### config.mk
export PLATFORM = asap7
export DESIGN_NAME = comparator_8bit
export DESIGN_NICKNAME = d
export VERILOG_FILES = /design/src/rtl/comparator_pkg.sv /design/src/rtl/comparator_8bit_cmp_slice4.sv /design/src/rtl/comparator_8bit.sv
export SDC_FILE = /design/constraint.sdc
export NUM_CORES = 1
export LEC_CHECK = 0
export BUFFER_PORTS_ARGS = -buffer_cell BUFx2_ASAP7_75t_R
export CAP_MARGIN = 20
export CORE_UTILIZATION = 34
export CORNER = BC
export DETAILED_ROUTE_END_ITERATION = 10
export PLACE_DENSITY = 0.64
export SLEW_MARGIN = 25
export SYNTH_ARGS = -nofsm -noshare
export SYNTH_HDL_FRONTEND = slang
export SYNTH_SLANG_ARGS = --single-unit
### constraint.sdc
# times in ps, capacitances in fF
create_clock -name clk -period 260 [get_ports clk]
set_clock_uncertainty 5 [all_clocks]
set_input_delay 52 -clock clk [delete_from_list [all_inputs] [get_ports clk]]
set_output_delay 52 -clock clk [all_outputs]
set_load 1 [all_outputs]
### src/rtl/comparator_pkg.sv
// rtl/comparator_pkg.sv - shared slice width, compare result type and flag decode
package comparator_pkg;

  localparam int SLICE_W = 4;

  typedef enum logic [1:0] {
    CMP_EQ,
    CMP_GT,
    CMP_LT
  } cmp_result_t;

  typedef struct packed {
    logic eq;
    logic gt;
    logic lt;
  } cmp_flags_t;

  function automatic cmp_flags_t result_to_flags(input cmp_result_t r);
    cmp_flags_t f;
    f = '0;
    case (r)
      CMP_EQ:  f.eq = 1'b1;
      CMP_GT:  f.gt = 1'b1;
      default: f.lt = 1'b1;
    endcase
    return f;
  endfunction

endpackage

### src/rtl/comparator_8bit_cmp_slice4.sv
// rtl/comparator_8bit_cmp_slice4.sv - combinational 4-bit unsigned magnitude compare
module cmp_slice4
  import comparator_pkg::*;
(
  input  logic [SLICE_W-1:0] a4,
  input  logic [SLICE_W-1:0] b4,
  output logic               eq,
  output logic               gt,
  output logic               lt
);

  assign eq = (a4 == b4);
  assign gt = (a4 > b4);
  assign lt = (a4 < b4);

endmodule

### src/rtl/comparator_8bit.sv
// rtl/comparator_8bit.sv - registered unsigned magnitude compare built from 4-bit slices
module comparator_8bit
  import comparator_pkg::*;
#(
  parameter int WIDTH       = 8,
  parameter int APPROX_LSBS = 0
) (
  input  logic             clk,
  input  logic             rst,
  input  logic             in_valid,
  input  logic [WIDTH-1:0] a,
  input  logic [WIDTH-1:0] b,
  output logic             out_valid,
  output logic             AeqB,
  output logic             AgtB,
  output logic             AltB
);

  localparam int NSLICE = WIDTH / SLICE_W;
  // Ignored LSBs are zeroed on both sides, so fully covered slices compare equal.
  localparam logic [WIDTH-1:0] MASK = {WIDTH{1'b1}} << APPROX_LSBS;

  logic [WIDTH-1:0]  a_m;
  logic [WIDTH-1:0]  b_m;
  logic [NSLICE-1:0] slice_eq;
  logic [NSLICE-1:0] slice_gt;
  logic [NSLICE-1:0] slice_lt;

  assign a_m = a & MASK;
  assign b_m = b & MASK;

  for (genvar i = 0; i < NSLICE; i++) begin : g_slice
    cmp_slice4 u_slice (
      .a4 (a_m[i*SLICE_W +: SLICE_W]),
      .b4 (b_m[i*SLICE_W +: SLICE_W]),
      .eq (slice_eq[i]),
      .gt (slice_gt[i]),
      .lt (slice_lt[i])
    );
  end

  cmp_result_t result;
  logic        found;

  always_comb begin
    result = CMP_EQ;
    found  = 1'b0;
    for (int i = NSLICE - 1; i >= 0; i--) begin
      if (!found && !slice_eq[i]) begin
        found  = 1'b1;
        result = slice_gt[i] ? CMP_GT : (slice_lt[i] ? CMP_LT : CMP_EQ);
      end
    end
  end

  logic       out_valid_d, out_valid_q;
  cmp_flags_t flags_d, flags_q;

  always_comb begin
    out_valid_d = in_valid;
    flags_d     = flags_q;
    if (in_valid) begin
      flags_d = result_to_flags(result);
    end
  end

  always_ff @(posedge clk) begin
    if (rst) begin
      out_valid_q <= 1'b0;
      flags_q     <= '0;
    end else begin
      out_valid_q <= out_valid_d;
      flags_q     <= flags_d;
    end
  end

  assign out_valid = out_valid_q;
  assign AeqB      = flags_q.eq;
  assign AgtB      = flags_q.gt;
  assign AltB      = flags_q.lt;

endmodule

==> summary.md, run 1 <==
| Metric | Value |
|---|---|
| Arrival time of the worst setup path | 170 ps |
| Routed Antenna Nets | 0 |
| Proportion of layout cells with a drive suffix above 1 | 0.563 |
| Number of top-level design ports | 23 |
| LEAKAGE | 0.00482 uW |
| Transition time at the pin with the least slew margin | 22.9 ps |
| Overall die width | 6.05 um |
| Net total in the final layout | 92 |
| CORE AREA | 15.1 um2 |
| Post-CTS setup buffer count | 0 |
| HPWL after detailed placement | 90.8 um |
| Max transition margin | 0.928 |
| Gr ovfl total | 0 |
| First-pass GRT wire length | 168 um |
| Hold Path Class | reg2reg |
| Endpoint class of the critical path | register |
| Power per unit of standard cell area | 9630 mW/mm2 |
| Total CTS buffers | 3 |
| Origin of the worst min-delay path | AgtB$_SDFFE_PP0P_ |
| Number of distinct library cells after synthesis | 18 |
| FF+latch count, synth | 4 |
| Outcome | completed |
| Kind of critical path | in2reg |
| Number of global-route vias before repair | 511 |
| Routed wire length on M4 | 14 um |
| Total routing resource utilization after global routing | 0.0383 |
| Clock latency reported for the late side of the worst-skew pair | 25 ps |
| Minimum clock period after layout | 160 ps |
| Routed Wire Length | 94 um |
| Routed wl M3 | 37 um |
| Instance count along the most critical hold path | 2 |
| Clock slew seen by the registers of the worst setup and hold paths | 7 ps |
| Avg Cell Area, Syn | 0.121 um2 |
| R2R depth | 3 |
| Sink of the worst hold path | AgtB$_SDFFE_PP0P_ |
| Sinks on the clock net | 4 |
| Final weighted congestion in routability-driven placement | 0.474 |
| CTS Root Cell | BUFx2 |
| Post-placement worst setup slack | 69.5 ps |
| Floorplan die area | 36.6 um2 |
| Worst supply voltage drop on vdd | 1.91 mV |
| Number of levels the H-tree was split into | 1 |
| Chip height | 6.05 um |
| Largest net degree at the start of global routing | 7 |
| Total count of hold-check failures in the final report | 0 |
| Required time of the worst setup path | 270 ps |
| # hold bufs at CTS | 0 |
| Post-route DRC violation count | 0 |
| 1st-iter DRT viols | 4 |
| Average wire length per cell after detail routing | 0.949 um |
| Routed length on M2 | 29 um |
| Count of instances resized after the clock tree is built | 0 |
| Total nets after synthesis | 65 |
| DRT Pass-1 Iters | 2 |
| Clock buffer depth | 2 |
| Setup repair after global routing missed its margin | no |
| Critical path launch point type | primary input |
| Count of port buffers added during placement | 22 |
| Number of placement rows | 14 |
| Synth Warn # | 1 |
| Antenna cells | 0 |
| Worst reg2reg setup slack | 172 ps |
| Post-route fraction of the period consumed by the critical path | 0.615 |
| Timing-limited maximum frequency | 6260 MHz |
| Reported max-cap violation count | 0 |
| Count of vias placed by the detailed router | 446 |
| Synth Cell Area | 5.57 um2 |
| Endpoint of the most critical register-to-register path | AeqB$_SDFFE_PP0P_ |
| Post-synthesis cell count | 46 |
| Final setup slack of the worst path | 100 ps |
| # setup viols final | 0 |
| Synth-to-layout area growth | 47.4% |
| Avg Vias per Cell | 4.51 |
| Startpoint of the worst-slack reg-to-reg timing path | AeqB$_SDFFE_PP0P_ |
| Critical path fanouts, max | 3 |
| Sum Neg Setup Slack | 0 ps |
| Fraction of the yosys area taken by sequential cells | 0.209 |
| CTS tree | done |
| Fin. max-slew vios | 0 |
| Initial core utilization | 0.369 |
cell usage in the layout, fill, tap and decap left out, types with 2 or more instances in the layout:
master     n
AND2x2     3
AO21x1     2
OA211x2    3
XNOR2x2    4
DFFHQNx1   4
INVx1     14
XNOR2x1    4
NAND2x1    2
BUFx2     25
metrics by stage:
stage / cell area [um2] / instances / util / power, uW / hold WS (ps)
after CTS: 8.21 / 99 / 0.543 / 79.5 / 42.9
after global routing: 8.21 / 99 / 0.543 / 82.2 / 43.9
final: 8.21 / 99 / 0.543 / 79.0 / 42.6
after detailed placement: 7.99 / 96 / 0.529 / 55.5 / 42.7
after floorplan: 5.57 / 46 / - / 43.8 / 39.8
after global placement: 7.99 / 96 / 0.529 / 55.3 / 42.3
cell usage after synthesis:
library cell,instances,area share
MAJx2,1,0.024
AND4x1,1,0.018
OA211x2,3,0.063
AO21x1,2,0.031
OA31x2,1,0.039
OAI22x1,1,0.026
AND2x2,3,0.047
AND5x1,1,0.021
NAND2x1,2,0.031
XNOR2x2,4,0.12
DFFHQNx1,4,0.21
AO22x1,1,0.024
XNOR2x1,4,0.13
AND2x4,1,0.026
NOR2x1,1,0.016
OA222x2,1,0.031
INVx1,14,0.11
AO211x2,1,0.042
kinds of logic (layout without fill, tap and decap cells):
family / count (synthesis) / after routing / synth area share
buffers and inverters: 14 / 39 / 0.110
AO/OA/AOI/OAI: 10 / 10 / 0.257
AND/OR/NAND/NOR: 9 / 9 / 0.160
XOR/XNOR: 8 / 8 / 0.241
flip-flops: 4 / 4 / 0.209
adder cells (fa/ha/maj): 1 / 1 / 0.0236
cell type report:
class	instances	area [um2]
multi-input combinational	28	3.79
timing repair buffer	22	1.60
inverter	14	0.612
sequential	4	1.17
tap	28	0.816
clock buffer	3	0.219
fill	109	6.90
state kept, by name, indices dropped and copies added, names as in the netlist:
signal / count
AgtB: 1
out_valid: 1
AltB: 1
AeqB: 1
routing by layer:
layer | part of all wire | GRT usage | vias to the layer above
M1 | - | - | 194
M2 | 0.31 | 0.0551 | 206
M3 | 0.39 | 0.0695 | 29
M4 | 0.15 | 0.0298 | 17
M5 | 0.13 | 0.0380 | 0
M6 | 0 | 0 | 0
M7 | 0 | 0 | -
worst max-delay path: stages:
cell     delay (ps)
BUFx2            14
XNOR2x1          16
AND4x1           24
OA31x2           22
AO211x2          22
OA211x2          20
worst max path at each step:
stage | start | end | slack, ps | cells after the start
2_1_floorplan | a[4] | AltB$_SDFFE_PP0P_ | 88 | 5
3_3_place_gp | b[5] | AltB$_SDFFE_PP0P_ | 71 | 6
3_5_place_dp | b[5] | AltB$_SDFFE_PP0P_ | 70 | 6
4_1_cts | b[5] | AltB$_SDFFE_PP0P_ | 100 | 6
5_1_grt | b[5] | AltB$_SDFFE_PP0P_ | 98 | 6
6_report | b[5] | AltB$_SDFFE_PP0P_ | 100 | 6
power breakdown:
group / switching, uW / internal (uW) / total (uW)
clock network: 9.02 / 15.1 / 24.2
registers: 0.596 / 24.9 / 25.5
logic: 11.7 / 17.7 / 29.4
total: 21.3 / 57.7 / 79.0
Note: power is estimated with default switching activity, not from simulation.
==> run 2, diff against run 1 <==
- clock period: 260 -> 150 ps (I/O delays scaled with it)
==> summary.md, run 2 (synthesis results as in run 1) <==
| Metric | Value |
|---|---|
| Fin. max-slew vios | 0 |
| Routed wl M3 | 48 um |
| Post-route fraction of the period consumed by the critical path | 0.920 |
| Average wire length per cell after detail routing | 0.981 um |
| Clock latency reported for the late side of the worst-skew pair | 25 ps |
| Reported max-cap violation count | 0 |
| CTS tree | done |
| Total CTS buffers | 3 |
| Slowest CP cell | AND4x1 |
| Clock buffer depth | 2 |
| Chip height | 6.05 um |
| HPWL after detailed placement | 100 um |
| Cells along the critical path | BUFx2 > XNOR2x1 > AND4x1 > OA31x2 > AO211x2 > OA211x2 |
| Final weighted congestion in routability-driven placement | 0.468 |
| Total count of hold-check failures in the final report | 0 |
| LEAKAGE | 0.00519 uW |
| Instance count along the most critical hold path | 3 |
| Layout Utilization | 0.572 |
| Number of global-route vias before repair | 522 |
| Routed Antenna Nets | 0 |
| Transition time at the pin with the least slew margin | 23.0 ps |
| Startpoint of the worst-slack reg-to-reg timing path | AeqB$_SDFFE_PP0P_ |
| Final setup slack of the worst path | 12.0 ps |
| Hold Path Class | in2reg |
| Post-CTS setup buffer count | 0 |
| Worst reg2reg setup slack | 61 ps |
| Clk network pwr share | 0.298 |
| # hold bufs at CTS | 0 |
| Critical path launch point type | primary input |
| Post-route DRC violation count | 0 |
| Sum Neg Setup Slack | 0 ps |
| Origin of the worst min-delay path | rst |
| Minimum clock period after layout | 138 ps |
| Clock slew seen by the registers of the worst setup and hold paths | 7 ps |
| Commonest cells after routing, fill and taps aside | 25 x BUFx2, 14 x INVx1, 5 x BUFx3 |
| Commonest non-fill, non-tap cell in the layout | BUFx2 |
| Net total in the final layout | 97 |
| Proportion of layout cells with a drive suffix above 1 | 0.592 |
| Largest net degree at the start of global routing | 6 |
| Count of port buffers added during placement | 22 |
| Overall die width | 6.05 um |
| Power spent charging and discharging nets | 37.6 uW |
| Required time of the worst setup path | 160 ps |
| R2R depth | 3 |
| Largest stage delay on the critical path | 25 ps |
| Total Power | 140 uW |
| Endpoint class of the critical path | register |
| Avg Vias per Cell | 4.41 |
| Sw frac | 0.268 |
| 1st-iter DRT viols | 3 |
| Routed wire length on M4 | 12 um |
| Number of top-level design ports | 23 |
| Count of vias placed by the detailed router | 459 |
| Floorplan die area | 36.6 um2 |
| Endpoint of the most critical register-to-register path | AeqB$_SDFFE_PP0P_ |
| Number of placement rows | 14 |
| Timing-limited maximum frequency | 7250 MHz |
| First-pass GRT wire length | 186 um |
| Synth-to-layout area growth | 55.2% |
| Critical path fanouts, max | 3 |
| Count of instances resized after the clock tree is built | 0 |
| Routed length on M2 | 32 um |
| Internal portion of total power | 103 uW |
| Outcome | completed |
| Max transition margin | 0.928 |
| CORE AREA | 15.1 um2 |
| Post-placement worst setup slack | -17.8 ps |
| Antenna cells | 0 |
| Fill count | 116 |
| Initial core utilization | 0.369 |
| Number of levels the H-tree was split into | 1 |
| Sinks on the clock net | 4 |
| Kind of critical path | in2reg |
| Setup repair after global routing missed its margin | no |
| Total routing resource utilization after global routing | 0.0414 |
| Worst supply voltage drop on vdd | 3.40 mV |
| Arrival time of the worst setup path | 148 ps |
| DRT Pass-1 Iters | 2 |
| Routed Wire Length | 102 um |
| Power share of the sequential group | 0.315 |
| Power per unit of standard cell area | 16200 mW/mm2 |
| Launching element of the worst setup path | b[5] |
| CTS Root Cell | BUFx2 |
| Part of the total power dissipated in combinational logic | 0.387 |
| Gr ovfl total | 0 |
| # setup viols final | 0 |
| Sink of the worst hold path | AgtB$_SDFFE_PP0P_ |
run 2: area by class of cell:
class / count / area, um2 / share of cell area
Tap cell: 28 / 0.816 / 0.0944
Multi-Input combinational cell: 28 / 3.79 / 0.438
Inverter: 14 / 0.612 / 0.0708
Clock buffer: 3 / 0.219 / 0.0253
Timing Repair Buffer: 27 / 2.04 / 0.236
Sequential cell: 4 / 1.17 / 0.135
run 2: worst max-delay path by stage:
stage | cells past startpoint | to
4_1_cts | 6 | AltB$_SDFFE_PP0P_
5_1_grt | 7 | AgtB$_SDFFE_PP0P_
3_5_place_dp | 6 | AltB$_SDFFE_PP0P_
2_1_floorplan | 5 | AltB$_SDFFE_PP0P_
6_report | 6 | AltB$_SDFFE_PP0P_
3_3_place_gp | 6 | AltB$_SDFFE_PP0P_
run 2: power by group through the flow:
stage               Clock (uW)  Combinational [uW]  Sequential (uW)
floorplan                    0                31.1             44.7
global placement             0                54.2             44.9
detailed placement           0                54.6             44.9
CTS                       42.4                54.7             44.2
global route              44.0                57.0             44.3
finish                    41.8                54.2             44.2
run 2: routing by layer:
| layer | share of wire | global-route usage |
|---|---|---|
| M7 | 0 | 0 |
| M3 | 0.47 | 0.0832 |
| M6 | 0 | 0 |
| M4 | 0.12 | 0.0263 |
| M2 | 0.31 | 0.0646 |
| M5 | 0.088 | 0.0307 |
run 2: stage by stage:
stage,instance area [um2],std cells,hold slack (ps)
after floorplan,5.57,46,27.9
after global placement,8.43,101,42.5
after global routing,8.65,104,24.0
final,8.65,104,23.5
after detailed placement,8.43,101,42.9
after CTS,8.65,104,23.8
run 2: critical path, delay by kind of cell:
kind | cells | cell delay, ps
compound gates | 3 | 63
xor+xnor | 1 | 16
buf+inv | 1 | 14
simple gates | 1 | 25
==> run 3, diff against run 2 <==
--- a/config.mk
+++ b/config.mk
@@ -12,3 +12,5 @@
 export DETAILED_ROUTE_END_ITERATION = 10
+export GPL_ROUTABILITY_DRIVEN = 0
 export PLACE_DENSITY = 0.64
+export SKIP_LAST_GASP = 1
 export SLEW_MARGIN = 25
==> constraint.sdc (replaced) <==
# times in ps, capacitances in fF
create_clock -name clk -period 150 [get_ports clk]
set_clock_uncertainty 5 [all_clocks]
set_input_delay 15 -clock clk [delete_from_list [all_inputs] [get_ports clk]]
set_output_delay 15 -clock clk [all_outputs]
set_load 1 [all_outputs]
==> summary.md, run 3 (synthesis results as in run 1) <==
| Metric | Value |
|---|---|
| Routed wire length on M4 | 16 um |
| Hold Path Class | in2reg |
| First-pass GRT wire length | 164 um |
| Clock slew seen by the registers of the worst setup and hold paths | 7 ps |
| Transition time at the pin with the least slew margin | 23.1 ps |
| Clock latency reported for the late side of the worst-skew pair | 25 ps |
| Avg Vias per Cell | 4.67 |
| Reported max-cap violation count | 0 |
| Worst supply voltage drop on vdd | 3.55 mV |
| Total routing resource utilization after global routing | 0.0362 |
| Post-route DRC violation count | 0 |
| Internal portion of total power | 101 uW |
| Initial core utilization | 0.369 |
| Routed Wire Length | 95 um |
| Final Instance Area | 8.38 um2 |
| Chip height | 6.05 um |
| Max transition margin | 0.928 |
| Power spent charging and discharging nets | 37.0 uW |
| Number of levels the H-tree was split into | 1 |
| CTS tree | done |
| Gr ovfl total | 0 |
| Count of vias placed by the detailed router | 472 |
| Power share of the sequential group | 0.319 |
| Routed wl M3 | 38 um |
| Largest net degree at the start of global routing | 7 |
| # hold bufs at CTS | 0 |
| Post-CTS setup buffer count | 0 |
| Critical path fanouts, max | 3 |
| Arrival time of the worst setup path | 133 ps |
| Part of the total power dissipated in combinational logic | 0.380 |
| Endpoint class of the critical path | register |
| Number of top-level design ports | 23 |
| Timing-limited maximum frequency | 8080 MHz |
| Clk network pwr share | 0.301 |
| Total CTS buffers | 3 |
| Proportion of layout cells with a drive suffix above 1 | 0.575 |
| Top layer reached by signal wires | M5 |
| Kind of critical path | in2reg |
| Average wire length per cell after detail routing | 0.941 um |
| Overall die width | 6.05 um |
| Required time of the worst setup path | 160 ps |
| LEAKAGE | 0.00495 uW |
| HPWL after detailed placement | 91.2 um |
| Antenna cells | 0 |
| CORE AREA | 15.1 um2 |
| Sw frac | 0.268 |
| Placement Cell Area | 8.16 um2 |
| # setup viols final | 0 |
| Fin. max-slew vios | 0 |
| Tightest hold margin | 7.46 ps |
| Floorplan die area | 36.6 um2 |
| Post-route fraction of the period consumed by the critical path | 0.825 |
| Commonest cells after routing, fill and taps aside | 25 x BUFx2, 14 x INVx1, 4 x DFFHQNx1, 4 x XNOR2x1, 4 x XNOR2x2 |
| Outcome | completed |
| Count of instances resized after the clock tree is built | 0 |
| Critical path launch point type | primary input |
| Sinks on the clock net | 4 |
| Total count of hold-check failures in the final report | 0 |
| Number of placement rows | 14 |
| Clock buffer depth | 2 |
| Setup repair after global routing missed its margin | no |
| CTS Root Cell | BUFx2 |
| Minimum clock period after layout | 124 ps |
| Power per unit of standard cell area | 16500 mW/mm2 |
| Commonest non-fill, non-tap cell in the layout | BUFx2 |
| 1st-iter DRT viols | 0 |
| Synth-to-layout area growth | 50.5% |
| Count of port buffers added during placement | 22 |
| Routed Antenna Nets | 0 |
| Net total in the final layout | 94 |
| Routed length on M2 | 28 um |
| DRT Pass-1 Iters | 1 |
| Number of global-route vias before repair | 500 |
==> run 3: worst max-delay path: stages <==
cell     delay [ps]
BUFx2            14
XNOR2x1          16
AND4x1           25
OA31x2           22
AO211x2          22
OA211x2          20
==> run 3: final timing paths <==
| kind | startpoint | endpoint | slack [ps] | cells past startpoint |
|---|---|---|---|---|
| max | b[5] | AltB$_SDFFE_PP0P_ | 26 | 6 |
| max reg2reg | AeqB$_SDFFE_PP0P_ | AeqB$_SDFFE_PP0P_ | 62 | 3 |
| min reg2reg | AgtB$_SDFFE_PP0P_ | AgtB$_SDFFE_PP0P_ | 43 | 2 |
| min | in_valid | out_valid$_SDFF_PP0_ | 7 | 2 |
==> run 3: metal layers <==
layer	GRT usage	vias to the layer above
M5	0.0319	0
M7	0	-
M2	0.0540	227
M3	0.0667	31
M1	-	199
M4	0.0286	15
M6	0	0
==> run 3: through the flow <==
step | util | total power [uW] | TNS (ps) | setup WS, ps | std cells
after floorplan | - | 75.9 | 0 | 15.5 | 46
after detailed placement | 0.541 | 97.7 | -3.28 | -3.28 | 98
final | 0.555 | 138 | 0 | 26.3 | 101
after global routing | 0.555 | 142 | 0 | 24.3 | 101
after global placement | 0.541 | 97.4 | -1.78 | -1.78 | 98
after CTS | 0.555 | 139 | 0 | 26.3 | 101
==> run 3: power by group through the flow <==
stage                     sequential [uW]  combinational, uW  clock, uW
after CTS                            44.2               52.8       41.6
after detailed placement             44.9               52.8          0
final                                44.2               52.5       41.6
after global routing                 44.3               54.8       42.9
after floorplan                      44.7               31.1          0
after global placement               44.9               52.6          0
==> run 3: layout make-up <==
cell class	count	area, um2
Multi-Input combinational cell	28	3.79
Clock buffer	3	0.219
Inverter	14	0.612
Tap cell	28	0.816
Timing Repair Buffer	24	1.78
Fill cell	99	6.72
Sequential cell	4	1.17
